## config.mk

```make
export PLATFORM = asap7
export DESIGN_NAME = result_drain
export DESIGN_NICKNAME = d
export VERILOG_FILES = /design/src/rtl/result_drain_pkg.sv /design/src/rtl/result_drain_fifo.sv /design/src/rtl/result_drain.sv
export SDC_FILE = /design/constraint.sdc
export NUM_CORES = 1
export LEC_CHECK = 0
export ABC_AREA = 1
export ABC_CLOCK_PERIOD_IN_PS = 565
export BUFFER_PORTS_ARGS = -buffer_cell BUFx4_ASAP7_75t_R
export CAP_MARGIN = 0
export CORE_MARGIN = 1.2
export CORE_UTILIZATION = 25
export CORNER = TC
export DETAILED_ROUTE_END_ITERATION = 12
export MAX_ROUTING_LAYER = M5
export SLEW_MARGIN = 20
export SYNTH_ARGS = -nofsm -noshare
export SYNTH_HDL_FRONTEND = slang
export SYNTH_SLANG_ARGS = --single-unit
```

## constraint.sdc

```tcl
# times in ps, capacitances in fF
create_clock -name clk -period 565 [get_ports clk]
set_input_delay 56.5 -clock clk [delete_from_list [all_inputs] [get_ports clk]]
set_output_delay 56.5 -clock clk [all_outputs]
set_load 1 [all_outputs]
```

## src/rtl/result_drain_pkg.sv

```systemverilog
// Shared widths, FSM state encodings and helpers for the result drain stage.
package result_drain_pkg;

    localparam int unsigned EXTEND_WORD_SIZE = 16;
    localparam int unsigned GBUFF_INDX_SIZE  = 8;
    localparam int unsigned DIM_W            = 4;
    localparam int unsigned TOTAL_W          = 8;

    typedef enum logic [1:0] {
        DRAIN_IDLE  = 2'd0,
        DRAIN_RUN   = 2'd1,
        DRAIN_FLUSH = 2'd2,
        DRAIN_DONE  = 2'd3
    } drain_state_e;

    // Number of result words for an m x n matrix (max 15*15 = 225 fits in 8 bits).
    function automatic logic [TOTAL_W-1:0] drain_total(input logic [DIM_W-1:0] rows,
                                                       input logic [DIM_W-1:0] cols);
        return TOTAL_W'(rows) * TOTAL_W'(cols);
    endfunction

endpackage

```

## src/rtl/result_drain_fifo.sv

```systemverilog
// First-word-fall-through synchronous FIFO buffering words returned by GBUFF_OUT.
module drain_fifo #(
    parameter int unsigned DEPTH = 2,
    parameter int unsigned WIDTH = 16
) (
    input  logic                         clk,
    input  logic                         rst_n,
    input  logic                         push,
    input  logic [WIDTH-1:0]             push_data,
    input  logic                         pop,
    output logic [WIDTH-1:0]             head,
    output logic [$clog2(DEPTH+1)-1:0]   count,
    output logic                         empty,
    output logic                         full
);

    localparam int unsigned CNT_W = $clog2(DEPTH + 1);
    localparam int unsigned AW    = (DEPTH > 1) ? $clog2(DEPTH) : 1;

    logic [WIDTH-1:0] mem_q [DEPTH];
    logic [WIDTH-1:0] mem_d [DEPTH];
    logic [AW-1:0]    wr_ptr_q, wr_ptr_d;
    logic [AW-1:0]    rd_ptr_q, rd_ptr_d;
    logic [CNT_W-1:0] count_q, count_d;
    logic             push_ok_c;
    logic             pop_ok_c;

    function automatic logic [AW-1:0] next_ptr(input logic [AW-1:0] p);
        return (p == AW'(DEPTH - 1)) ? '0 : p + AW'(1);
    endfunction

    // A push into a full FIFO is legal only when the head leaves in the same cycle.
    assign pop_ok_c  = pop && (count_q != '0);
    assign push_ok_c = push && ((count_q < CNT_W'(DEPTH)) || pop_ok_c);

    always_comb begin
        mem_d    = mem_q;
        wr_ptr_d = wr_ptr_q;
        rd_ptr_d = rd_ptr_q;
        if (push_ok_c) begin
            mem_d[wr_ptr_q] = push_data;
            wr_ptr_d        = next_ptr(wr_ptr_q);
        end
        if (pop_ok_c) begin
            rd_ptr_d = next_ptr(rd_ptr_q);
        end
        count_d = count_q + CNT_W'(push_ok_c) - CNT_W'(pop_ok_c);
    end

    always_ff @(posedge clk or negedge rst_n) begin
        if (!rst_n) begin
            for (int i = 0; i < int'(DEPTH); i++) begin
                mem_q[i] <= '0;
            end
            wr_ptr_q <= '0;
            rd_ptr_q <= '0;
            count_q  <= '0;
        end else begin
            mem_q    <= mem_d;
            wr_ptr_q <= wr_ptr_d;
            rd_ptr_q <= rd_ptr_d;
            count_q  <= count_d;
        end
    end

    assign head  = mem_q[rd_ptr_q];
    assign count = count_q;
    assign empty = (count_q == '0);
    assign full  = (count_q == CNT_W'(DEPTH));

endmodule

```

## src/rtl/result_drain.sv

```systemverilog
// Reads the m x n result matrix out of GBUFF_OUT in row-major order and streams it on valid/ready.
module result_drain
    import result_drain_pkg::*;
#(
    parameter int unsigned DATA_W     = EXTEND_WORD_SIZE,
    parameter int unsigned IDX_W      = GBUFF_INDX_SIZE,
    parameter int unsigned FIFO_DEPTH = 2
) (
    input  logic              clk,
    input  logic              rst,
    input  logic              start,
    input  logic [DIM_W-1:0]  m,
    input  logic [DIM_W-1:0]  n,
    output logic [IDX_W-1:0]  gb_index,
    output logic              gb_wr_en,
    input  logic [DATA_W-1:0] gb_data,
    output logic [DATA_W-1:0] out_data,
    output logic              out_valid,
    input  logic              out_ready,
    output logic              out_last,
    output logic              busy,
    output logic              done
);

    localparam int unsigned CNT_W = $clog2(FIFO_DEPTH + 1);
    localparam int unsigned CR_W  = CNT_W + 1;

    drain_state_e       state_q, state_d;
    logic [TOTAL_W-1:0] total_q, total_d;
    logic [TOTAL_W-1:0] beat_cnt_q, beat_cnt_d;
    logic [IDX_W-1:0]   rd_ptr_q, rd_ptr_d;
    logic               inflight_q, inflight_d;
    logic               busy_q, busy_d;
    logic               done_q, done_d;

    logic [CNT_W-1:0]   fifo_count;
    logic               fifo_empty;
    logic               fifo_full;
    logic               pop_c;
    logic               rd_issue_c;
    logic [CR_W-1:0]    credit_c;
    logic               drained_c;

    drain_fifo #(
        .DEPTH (FIFO_DEPTH),
        .WIDTH (DATA_W)
    ) u_fifo (
        .clk       (clk),
        .rst_n     (rst),
        .push      (inflight_q),
        .push_data (gb_data),
        .pop       (pop_c),
        .head      (out_data),
        .count     (fifo_count),
        .empty     (fifo_empty),
        .full      (fifo_full)
    );

    assign pop_c = !fifo_empty && out_ready;

    // Words buffered plus the read in flight, after this cycle's pop, bound the next issue.
    assign credit_c  = CR_W'(fifo_count) + CR_W'(inflight_q) - CR_W'(pop_c);
    assign drained_c = !inflight_q && ((CR_W'(fifo_count) - CR_W'(pop_c)) == '0);

    always_comb begin
        state_d    = state_q;
        total_d    = total_q;
        beat_cnt_d = beat_cnt_q;
        rd_ptr_d   = rd_ptr_q;
        rd_issue_c = 1'b0;

        if (pop_c) begin
            beat_cnt_d = beat_cnt_q + TOTAL_W'(1);
        end

        case (state_q)
            DRAIN_IDLE: begin
                if (start) begin
                    total_d    = drain_total(m, n);
                    rd_ptr_d   = '0;
                    beat_cnt_d = '0;
                    state_d    = (total_d == '0) ? DRAIN_DONE : DRAIN_RUN;
                end
            end
            DRAIN_RUN: begin
                if (credit_c < CR_W'(FIFO_DEPTH)) begin
                    rd_issue_c = 1'b1;
                    rd_ptr_d   = rd_ptr_q + IDX_W'(1);
                    if (rd_ptr_q == IDX_W'(total_q - TOTAL_W'(1))) begin
                        state_d = DRAIN_FLUSH;
                    end
                end
            end
            DRAIN_FLUSH: begin
                if (drained_c) begin
                    state_d = DRAIN_DONE;
                end
            end
            DRAIN_DONE: begin
                state_d = DRAIN_IDLE;
            end
            default: begin
                state_d = DRAIN_IDLE;
            end
        endcase

        inflight_d = rd_issue_c;
        // An empty drain reports busy for its single DONE cycle; otherwise busy ends as done rises.
        busy_d     = (state_d == DRAIN_RUN) || (state_d == DRAIN_FLUSH) ||
                     ((state_d == DRAIN_DONE) && (total_d == '0));
        done_d     = (state_d == DRAIN_DONE);
    end

    always_ff @(posedge clk or negedge rst) begin
        if (!rst) begin
            state_q    <= DRAIN_IDLE;
            total_q    <= '0;
            beat_cnt_q <= '0;
            rd_ptr_q   <= '0;
            inflight_q <= 1'b0;
            busy_q     <= 1'b0;
            done_q     <= 1'b0;
        end else begin
            state_q    <= state_d;
            total_q    <= total_d;
            beat_cnt_q <= beat_cnt_d;
            rd_ptr_q   <= rd_ptr_d;
            inflight_q <= inflight_d;
            busy_q     <= busy_d;
            done_q     <= done_d;
        end
    end

    assign gb_index  = rd_ptr_q;
    assign gb_wr_en  = 1'b0;
    assign out_valid = !fifo_empty;
    assign out_last  = out_valid && (beat_cnt_q == (total_q - TOTAL_W'(1)));
    assign busy      = busy_q;
    assign done      = done_q;

    no_overflow_a: assert property (@(posedge clk) disable iff (!rst)
        !(fifo_full && inflight_q && !pop_c));

endmodule

```

Yosys cells after proc, flatten, opt, wreduce, memory -nomap -nowiden
Cells that the tools add are included.
Widths: inputs -> output; s select.
- word-level logic and storage cells: 84
- bits of input ports: 28
- register bits: 65
- output and inout port bits: 29
- order comparisons: 5
- multiplexer cells: 24
- multipliers: 1
- eq/ne operators: 10
- reductions and logical operators: 20
- $add $sub $neg: 10
- bitwise logic cells: 2
- operators with widths (operator ; count):
    $mux 16 ; 4
    $mux 8 ; 7
    $bwmux 32 ; 1
    $add 8x1->8 const B ; 2
    $demux 16 s1 ; 1
    $eq 8x8->1 ; 2
    $logic_not 8->1 ; 2
    $pmux 8 s2 ; 1
    $mux 2 ; 5
    $eq 2x2->1 const B ; 4
    $mul 4x4->8 ; 1
    $pmux 2 s4 ; 1
    $sub 8x1->8 const B ; 1
    $logic_and 1x1->1 ; 7
    $eq 2x1->1 const B ; 2
    $ge 2x2->1 const B ; 2
    $logic_not 2->1 ; 2
    $mux 1 ; 4
    $ne 2x2->1 const B ; 2
    $not 1->2 ; 2
    $reduce_bool 2->1 ; 2
    $add 2x1->3 ; 1
    $logic_not 3->1 ; 1
    $logic_or 1x1->1 ; 3
    10 further kinds ; 12

Longest topological paths before layout
Gate-level depths: netlist of run 1.
- depth after elaboration: 11
- gate-level depth with buffers: 18
- mapped depth without buffers: 17

By module
Synthesis of run 1 repeated with hierarchy kept, for this count alone.
- cells, all modules: 582
- area, all modules: 73.804 µm²
- by module, submodules not included (module ; instances ; area each (µm²) ; cells each ; seq. area each (µm²)):
    result_drain ; 1 ; 44.775 ; 369 ; 10.993
    drain_fifo ; 1 ; 29.029 ; 213 ; 13.647

Least setup slack after synthesis of run 1
OpenSTA, ideal clock, no wires.
- kind: in2reg
- start: input port n[2]
- end: register busy_q, in the netlist busy
- stages on the path: 13
- path slack: 102.1 ps
- required time: 542.0 ps
- buffers on the path: 1
- library setup time: 23.0 ps
- data arrival time: 439.8 ps
- path through: BUFx6f -> AND2x2 -> FAx1 -> INVx1 -> NAND2x1 -> AOI21x1 -> AOI21x1 -> NAND3x2 -> AOI21x1 -> INVx1 -> OAI21x1 -> NOR2x1 -> AOI21x1
- cells in the longest elaborated chain, start to end: 8
- elaborated cells on any way between the ends: 14
- those cells by class: 1 x mul; 3 x eq/ne; 5 x mux; 5 x reduce/logical
- ends and longest elaborated chain (what ; line ; text):
    start, declared ; result_drain.sv:13 ; input logic [DIM_W-1:0] n,
    $mul 4x4->8 (*) ; result_drain_pkg.sv:19 ; return TOTAL_W'(rows) * TOTAL_W'(cols);
    $logic_not 8->1 (*) ; result_drain.sv:82 ; state_d = (total_d == '0) ? DRAIN_DONE : DRAIN_RUN;
    $mux 2 (*) ; result_drain.sv:82 ;
    $mux 2 (*) ; result_drain.sv:78 ; if (start) begin
    $pmux 2 s4 (*) ; result_drain.sv:76 ; case (state_q)
    via state_d[1] ; result_drain.sv:28 ; drain_state_e state_q, state_d;
    $eq 2x1->1 (tied with other cells) ; result_drain.sv:109 ; busy_d = (state_d == DRAIN_RUN) || (state_d == DRAIN_FLUSH) ||
    $logic_or 1x1->1 / $logic_and 1x1->1 (equally long branches) ; result_drain.sv:109, result_drain.sv:110 ;
    $logic_or 1x1->1 (*) ; result_drain.sv:109 ;
    via busy_d ; result_drain.sv:33 ; logic busy_q, busy_d;
    end signal, assigned ; result_drain.sv:129 ; busy_q <= busy_d;
    end, declared ; result_drain.sv:33 ;
The timed path passes the listed nets; every way through them passes the cells marked *.
A chain may end at the register's enable or synchronous reset.

Final worst setup path of run 1
- start: input port n[2]
- end: register busy_q, in the netlist busy
- elaborated cells on any way between the ends: 14
- those cells by class: 1 x mul; 3 x eq/ne; 5 x mux; 5 x reduce/logical
- RTL lines (what ; line ; text):
    $mul 4x4->8 ; result_drain_pkg.sv:19 ;
    $mux 8 ; result_drain.sv:78 ;
    $mux 8 ; result_drain.sv:76 ;
    via total_d[3] ; result_drain.sv:29 ; logic [TOTAL_W-1:0] total_q, total_d;
    $logic_not 8->1 ; result_drain.sv:110 ; ((state_d == DRAIN_DONE) && (total_d == '0));
    $logic_and 1x1->1 ; result_drain.sv:110 ;
    $logic_or 1x1->1 ; result_drain.sv:109 ;
    via busy_d ; result_drain.sv:33 ;
The timed path passes the listed nets, and every way through them passes these cells.

==> results.sh, run 1 <==
export IMPL_tightest_slew_ps=168
export IMPL_finalHoldViolCount=0
export IMPL_cp_num_buf_inv=3
export IMPL_ys_seq_area_share_pct=36.3
export IMPL_wl_m4_um=70
export IMPL_fin_nets=663
export IMPL_initial_core_util_pct=25.5
export IMPL_cts_tree="done"
export IMPL_core_um2=266
export IMPL_postSynthCellCount=518
export IMPL_synthesis_area_um2=67.8
export IMPL_vias=4330
export IMPL_slew_viol_final=0
export IMPL_final_area_um2=80.1
export IMPL_wl_per_cell_um=1.60
export IMPL_async_flop_share_pct=100
export IMPL_end_kind="flop"
export IMPL_die_h_um=18.9
export IMPL_hold_path_class="primary input to async pin"
export IMPL_finalSetupViolCount=0
export IMPL_crit_family="adder cells"
export IMPL_insertion_delay_ps=63
export IMPL_worst_slew_margin_rel_pct=47.7
export IMPL_n_antenna_cell=0
export IMPL_grt_pass1_wl_um=2030
export IMPL_peakVddDrop_v=0.00421
export IMPL_rsz0062_at_grt="false"
export IMPL_final_common_cell="NAND2x1"
export IMPL_critPathMaxStageDelay_ps=99
export IMPL_place_congestion=0.564
export IMPL_finalClockSkew_ps=3.93
export IMPL_crit_slowest_cell="FAx1"
export IMPL_cts_hold_buf=0
export IMPL_antenna_left=0
export IMPL_p_int_mw=0.513
export IMPL_status="finished clean"
export IMPL_via_per_inst=5.72
export IMPL_m3WireLength_um=589
export IMPL_ios=57
export IMPL_row_count=60
export IMPL_comb_power_share_pct=56.3
export IMPL_placed_cell_area_um2=78.4
export IMPL_synth_seq_cells=65
export IMPL_die_w_um=18.9
export IMPL_design_die_area_um2=356
export IMPL_clk_path_buf_depth=2
export IMPL_grt_max_degree=66
export IMPL_final_cell_mix="NAND2x1 (82), INVx1 (74), DFFASRHQNx1 (65), TIEHIx1 (65), BUFx4 (64)"
export IMPL_clk_pin_slew_ps=24
export IMPL_post_cts_resized=0
export IMPL_drc=0
export IMPL_wirelength_um=1210
export IMPL_fmax_ghz=2.13
export IMPL_portBuffers=55
export IMPL_period_needed_ps=470
export IMPL_syn2layout_area_growth_pct=18.1
export IMPL_crit_arrival_ps=514
export IMPL_detailed_place_hpwl_um=965
export IMPL_worstPathRequired_ps=609
export IMPL_ys_types=32
export IMPL_finalSetupTns_ps=0
export IMPL_syn_area_per_cell_um2=0.131
export IMPL_drt_iter0_drc=57
export IMPL_p_clk_share_pct=11.9
export IMPL_postCtsSetupBuffers=0
export IMPL_p_sw_share_pct=39.7
export IMPL_firstDrtPassIters=2
export IMPL_pwr_share_seq_pct=31.9
export IMPL_worst_path_max_fanout=6
export IMPL_drive_gt1_share_pct=30.0
export IMPL_fin_util_pct=30.1
export IMPL_m2Wirelength_um=529
export IMPL_power_density_nw_per_um2=10600
export IMPL_grt_pass1_vias=4138
export IMPL_drv_cap=0
export IMPL_htree_levels=3
export IMPL_p_switching_mw=0.338
export IMPL_leakagePower_nw=55.4
export IMPL_crit_chain="BUFx4, NAND2x2, NOR2x2, NOR2x1, XOR2x2, FAx1, INVx1, FAx1, AND2x2, AO21x1, INVx1, NOR3x1, OAI21x1, AOI21x1, NAND2x1, NOR2x1, NAND2x1, AOI21x1"
export IMPL_cts_made_buffers=9
export IMPL_overflow=0
export IMPL_clock_sinks=65
export IMPL_ys_flop_type="DFFASRHQNx1"
export IMPL_cts_root_buf="BUFx4"
export IMPL_ys_warn_count=1
export IMPL_period_share_pct=83.2
export IMPL_worstSetupPathType="primary input to flop"
export IMPL_grt_util_all_layers_pct=5.58
export IMPL_critPathLaunchType="primary input"
[layer usage]
layer	GRT usage (%)	part of all wire [%]	up-vias
M1	-	-	1782
M2	10.5	44	2371
M3	8.21	49	147
M4	1.00	5.8	30
M5	1.24	2.1	0
M6	-	0	0
M7	-	0	-
[metrics by stage]
| stage | worst slack [ps] | power [mW] | hold WS (ps) | std cells |
|---|---|---|---|---|
| final | 94.7 | 0.851 | 15.3 | 757 |
| after detailed placement | 23.5 | 0.760 | 70.2 | 741 |
| after global routing | 72.8 | 0.891 | 16.7 | 757 |
| after floorplan | 102 | 0.662 | 35.3 | 582 |
| after global placement | 30.7 | 0.758 | 70.0 | 741 |
| after CTS | 94.0 | 0.860 | 18.6 | 757 |
[cells by family after synthesis]
family,synth area share (%)
and+or+nand+nor,28.4
AOI/OAI and AO/OA,19.3
xor gates and xnor gates,7.37
adders and majority gates,0.903
buffers and inverters,7.59
DFF,36.3
other,0.129
[synth_stat cells, drive strengths merged, types with 2 or more instances]
| master | instances | area share (%) |
|---|---|---|
| AND2 | 19 | 2.6 |
| AND3 | 29 | 3.7 |
| AND5 | 2 | 0.34 |
| AO21 | 23 | 3.0 |
| AOI21 | 30 | 5.2 |
| BUF | 21 | 2.6 |
| DFFASRHQN | 65 | 36 |
| FA | 3 | 0.90 |
| INV | 76 | 4.9 |
| NAND2 | 93 | 13 |
| NAND3 | 4 | 1.1 |
| NOR2 | 44 | 6.4 |
| NOR3 | 3 | 0.71 |
| OA21 | 41 | 6.2 |
| OA211 | 2 | 0.34 |
| OAI21 | 26 | 4.5 |
| XNOR2 | 9 | 2.1 |
| XOR2 | 22 | 5.2 |
[sequential cells by signal (all words and copies together) (netlist names)]
signal and cells:
gb_index 8, inflight_q 1, u_fifo.count 2, beat_cnt_q 8
u_fifo.mem_q 32, done 1, u_fifo.rd_ptr_q 1, u_fifo.wr_ptr_q 1
total_q 8, state_q 2, busy 1
[layout make-up]
| cell class | instances | area [um^2] |
|---|---|---|
| clock buffers | 11 | 1.30 |
| clock inverters | 5 | 0.452 |
| fillers | 1256 | 186 |
| inverters | 76 | 3.35 |
| multi-input cells | 354 | 38.0 |
| flip-flops and latches | 65 | 24.6 |
| well taps | 120 | 3.50 |
| tie cells | 66 | 2.89 |
| repair buffers | 60 | 6.05 |
[power by group through the flow]
stage                     Combinational [mW]  Sequential [mW]  Clock, mW
after floorplan                        0.400            0.263          0
after global placement                 0.482            0.276          0
after detailed placement               0.484            0.276          0
after CTS                              0.485            0.272      0.103
after global routing                   0.508            0.276      0.107
final                                  0.479            0.271      0.101
[worst paths after layout]
kind	to	depth (start not counted)	slack [ps]	startpoint
worst max-delay path	busy$_DFF_PN0_	18	95	n[2]
worst min-delay path	u_fifo.mem_q[26]$_DFFE_PN0P_	1	15	rst
worst max register to register	busy$_DFF_PN0_	13	198	total_q[0]$_DFF_PN0_
worst min register to register	u_fifo.mem_q[5]$_DFFE_PN0P_	2	69	u_fifo.mem_q[5]$_DFFE_PN0P_
max in group asynchronous	gb_index[4]$_DFFE_PN0P_	1	501	rst
min in group clk	u_fifo.mem_q[24]$_DFFE_PN0P_	2	21	gb_data[8]
Note: power is estimated with default switching activity, not from simulation.
==> inputs of run 2 (changes only) <==
--- a/config.mk
+++ b/config.mk
@@ -6,7 +6,7 @@
 export NUM_CORES = 1
 export LEC_CHECK = 0
 export ABC_AREA = 1
-export ABC_CLOCK_PERIOD_IN_PS = 565
+export ABC_CLOCK_PERIOD_IN_PS = 420
 export BUFFER_PORTS_ARGS = -buffer_cell BUFx4_ASAP7_75t_R
 export CAP_MARGIN = 0
 export CORE_MARGIN = 1.2
==> constraint.sdc (replaced) <==
# times in ps, capacitances in fF
create_clock -name clk -period 420 [get_ports clk]
set_input_delay 42 -clock clk [delete_from_list [all_inputs] [get_ports clk]]
set_output_delay 42 -clock clk [all_outputs]
set_load 1 [all_outputs]
==> run 2 against run 1 <==
  * Hold slack worse by 11 ps
  * Clock power up 26%
  * Via count up 6.1%
  * Utilization up 1.0 points
  * Global-route usage up 0.19 points
  * Sequential share of layout area down 1.0 points
  * Sequential power up 31%
  * Cell count up 4.2%
  * Clock skew down 0.057 ps
==> results.sh, run 2 (synthesis results as in run 1) <==
export IMPL_fmax_ghz=2.47
export IMPL_via_per_inst=5.82
export IMPL_firstDrtPassIters=4
export IMPL_grt_pass1_vias=4242
export IMPL_end_kind="output pin"
export IMPL_slew_viol_final=0
export IMPL_cts_hold_buf=0
export IMPL_crit_chain="NAND2x2, INVx2, NAND2x2, NOR2x2, XOR2x2, XOR2x2, AND5x1, BUFx4"
export IMPL_portBuffers=55
export IMPL_worstSetupPathType="flop to output pin"
export IMPL_p_switching_mw=0.452
export IMPL_critPathMaxStageDelay_ps=75
export IMPL_p_sw_share_pct=39.0
export IMPL_postCtsSetupBuffers=0
export IMPL_regMostFlops="u_fifo.mem_q"
export IMPL_comb_power_share_pct=58.4
export IMPL_pwr_share_seq_pct=30.7
export IMPL_ios=57
export IMPL_cts_tree="done"
export IMPL_final_cell_mix="NAND2x1 (82), INVx1 (74), DFFASRHQNx1 (65), TIEHIx1 (65), BUFx4 (64)"
export IMPL_fill_cells=1273
export IMPL_place_congestion=0.568
export IMPL_worstPathRequired_ps=378
export IMPL_finalSetupViolCount=0
export IMPL_dp_slack_ps=-34.2
export IMPL_rsz0062_at_grt="false"
export IMPL_insertion_delay_ps=62
export IMPL_wirelength_um=1260
export IMPL_status="finished clean"
export IMPL_n_antenna_cell=0
export IMPL_final_common_cell="NAND2x1"
export IMPL_fin_nets=696
export IMPL_drv_cap=0
export IMPL_overflow=0
export IMPL_initial_core_util_pct=25.5
export IMPL_finalSetupTns_ps=0
export IMPL_crit_slowest_cell="DFFASRHQNx1"
export IMPL_cts_root_buf="BUFx4"
export IMPL_detailed_place_hpwl_um=993
export IMPL_grt_pass1_wl_um=2090
export IMPL_critPathLaunchType="flop"
export IMPL_worst_path_max_fanout=4
export IMPL_core_um2=266
export IMPL_p_clk_share_pct=10.9
export IMPL_vias=4593
export IMPL_grt_util_all_layers_pct=5.76
export IMPL_setup_slack_ps=15.1
export IMPL_tightest_slew_ps=162
export IMPL_largest_reg_flops=32
export IMPL_post_cts_resized=0
export IMPL_worst_slew_margin_rel_pct=49.5
export IMPL_cts_made_buffers=9
export IMPL_drive_gt1_share_pct=33.3
export IMPL_peakVddDrop_v=0.00686
export IMPL_p_int_mw=0.708
export IMPL_drt_iter0_drc=95
export IMPL_clk_pin_slew_ps=21
export IMPL_multi_input_area_um2=38.0
export IMPL_die_h_um=18.9
export IMPL_leakagePower_nw=59.6
export IMPL_clock_sinks=65
export IMPL_crit_arrival_ps=363
export IMPL_drc=0
export IMPL_finalHoldViolCount=0
export IMPL_die_w_um=18.9
export IMPL_power_density_nw_per_um2=14000
export IMPL_finalClockSkew_ps=3.88
export IMPL_period_needed_ps=405
export IMPL_htree_levels=3
export IMPL_period_share_pct=96.4
export IMPL_grt_max_degree=66
export IMPL_row_count=60
export IMPL_clk_path_buf_depth=2
export IMPL_wl_per_cell_um=1.60
export IMPL_antenna_left=0
export IMPL_design_die_area_um2=356
export IMPL_regArea_um2=24.6
export IMPL_syn2layout_area_growth_pct=22.2
export IMPL_hold_path_class="primary input to async pin"
## run 2: metrics by stage
stage	total power [mW]	hold slack [ps]	std cells	instance area, um^2	util (%)
after floorplan	0.892	20.8	582	71.1	-
after global placement	1.03	69.0	768	80.8	30.4
after detailed placement	1.04	69.4	768	80.8	30.4
after CTS	1.16	6.52	783	82.4	31.0
after global routing	1.21	3.79	789	82.9	31.2
final	1.16	4.75	789	82.9	31.2
## run 2: worst max-delay path: cells and delay by family, from the launching register on
kind,cells,cell delay [ps]
buffers and inverters,2,43
and+or+nand+nor,4,112
xor gates and xnor gates,2,71
DFF,1,75
## run 2: routing by layer
| layer | vias up | GRT usage [%] | routed length (um) |
|---|---|---|---|
| M6 | 0 | - | 0 |
| M1 | 1847 | - | - |
| M3 | 179 | 8.00 | 570 |
| M5 | 0 | 1.33 | 29 |
| M2 | 2544 | 11.2 | 580 |
| M4 | 23 | 1.24 | 81 |
| M7 | - | - | 0 |
## run 2: final cells by class
class | count | area share [%]
timing repair buffer | 93 | 10.8
multi-input combinational | 354 | 45.9
clock buffer | 13 | 1.74
sequential | 65 | 29.7
tap | 120 | 4.22
tie | 66 | 3.48
clock inverter | 2 | 0.176
inverter | 76 | 4.04
## run 2: worst paths after layout
check | cells past startpoint | endpoint | start | slack [ps]
setup / recovery | 8 | out_last | total_q[1]$_DFF_PN0_ | 15
hold / removal | 1 | u_fifo.mem_q[14]$_DFFE_PN0P_ | rst | 5
setup reg to reg | 10 | gb_index[7]$_DFFE_PN0P_ | u_fifo.count[0]$_DFF_PN0_ | 71
hold reg to reg | 2 | beat_cnt_q[1]$_DFF_PN0_ | beat_cnt_q[1]$_DFF_PN0_ | 68
max in group asynchronous | 1 | total_q[3]$_DFF_PN0_ | rst | 373
min in group clk | 2 | u_fifo.mem_q[31]$_DFFE_PN0P_ | gb_data[15] | 9
## run 2: power by group through the flow
stage	combinational [mW]	sequential, mW	clock [mW]
6_report	0.678	0.356	0.127
5_1_grt	0.718	0.362	0.135
4_1_cts	0.675	0.357	0.129
3_5_place_dp	0.673	0.363	0
3_3_place_gp	0.671	0.362	0
2_1_floorplan	0.539	0.353	0
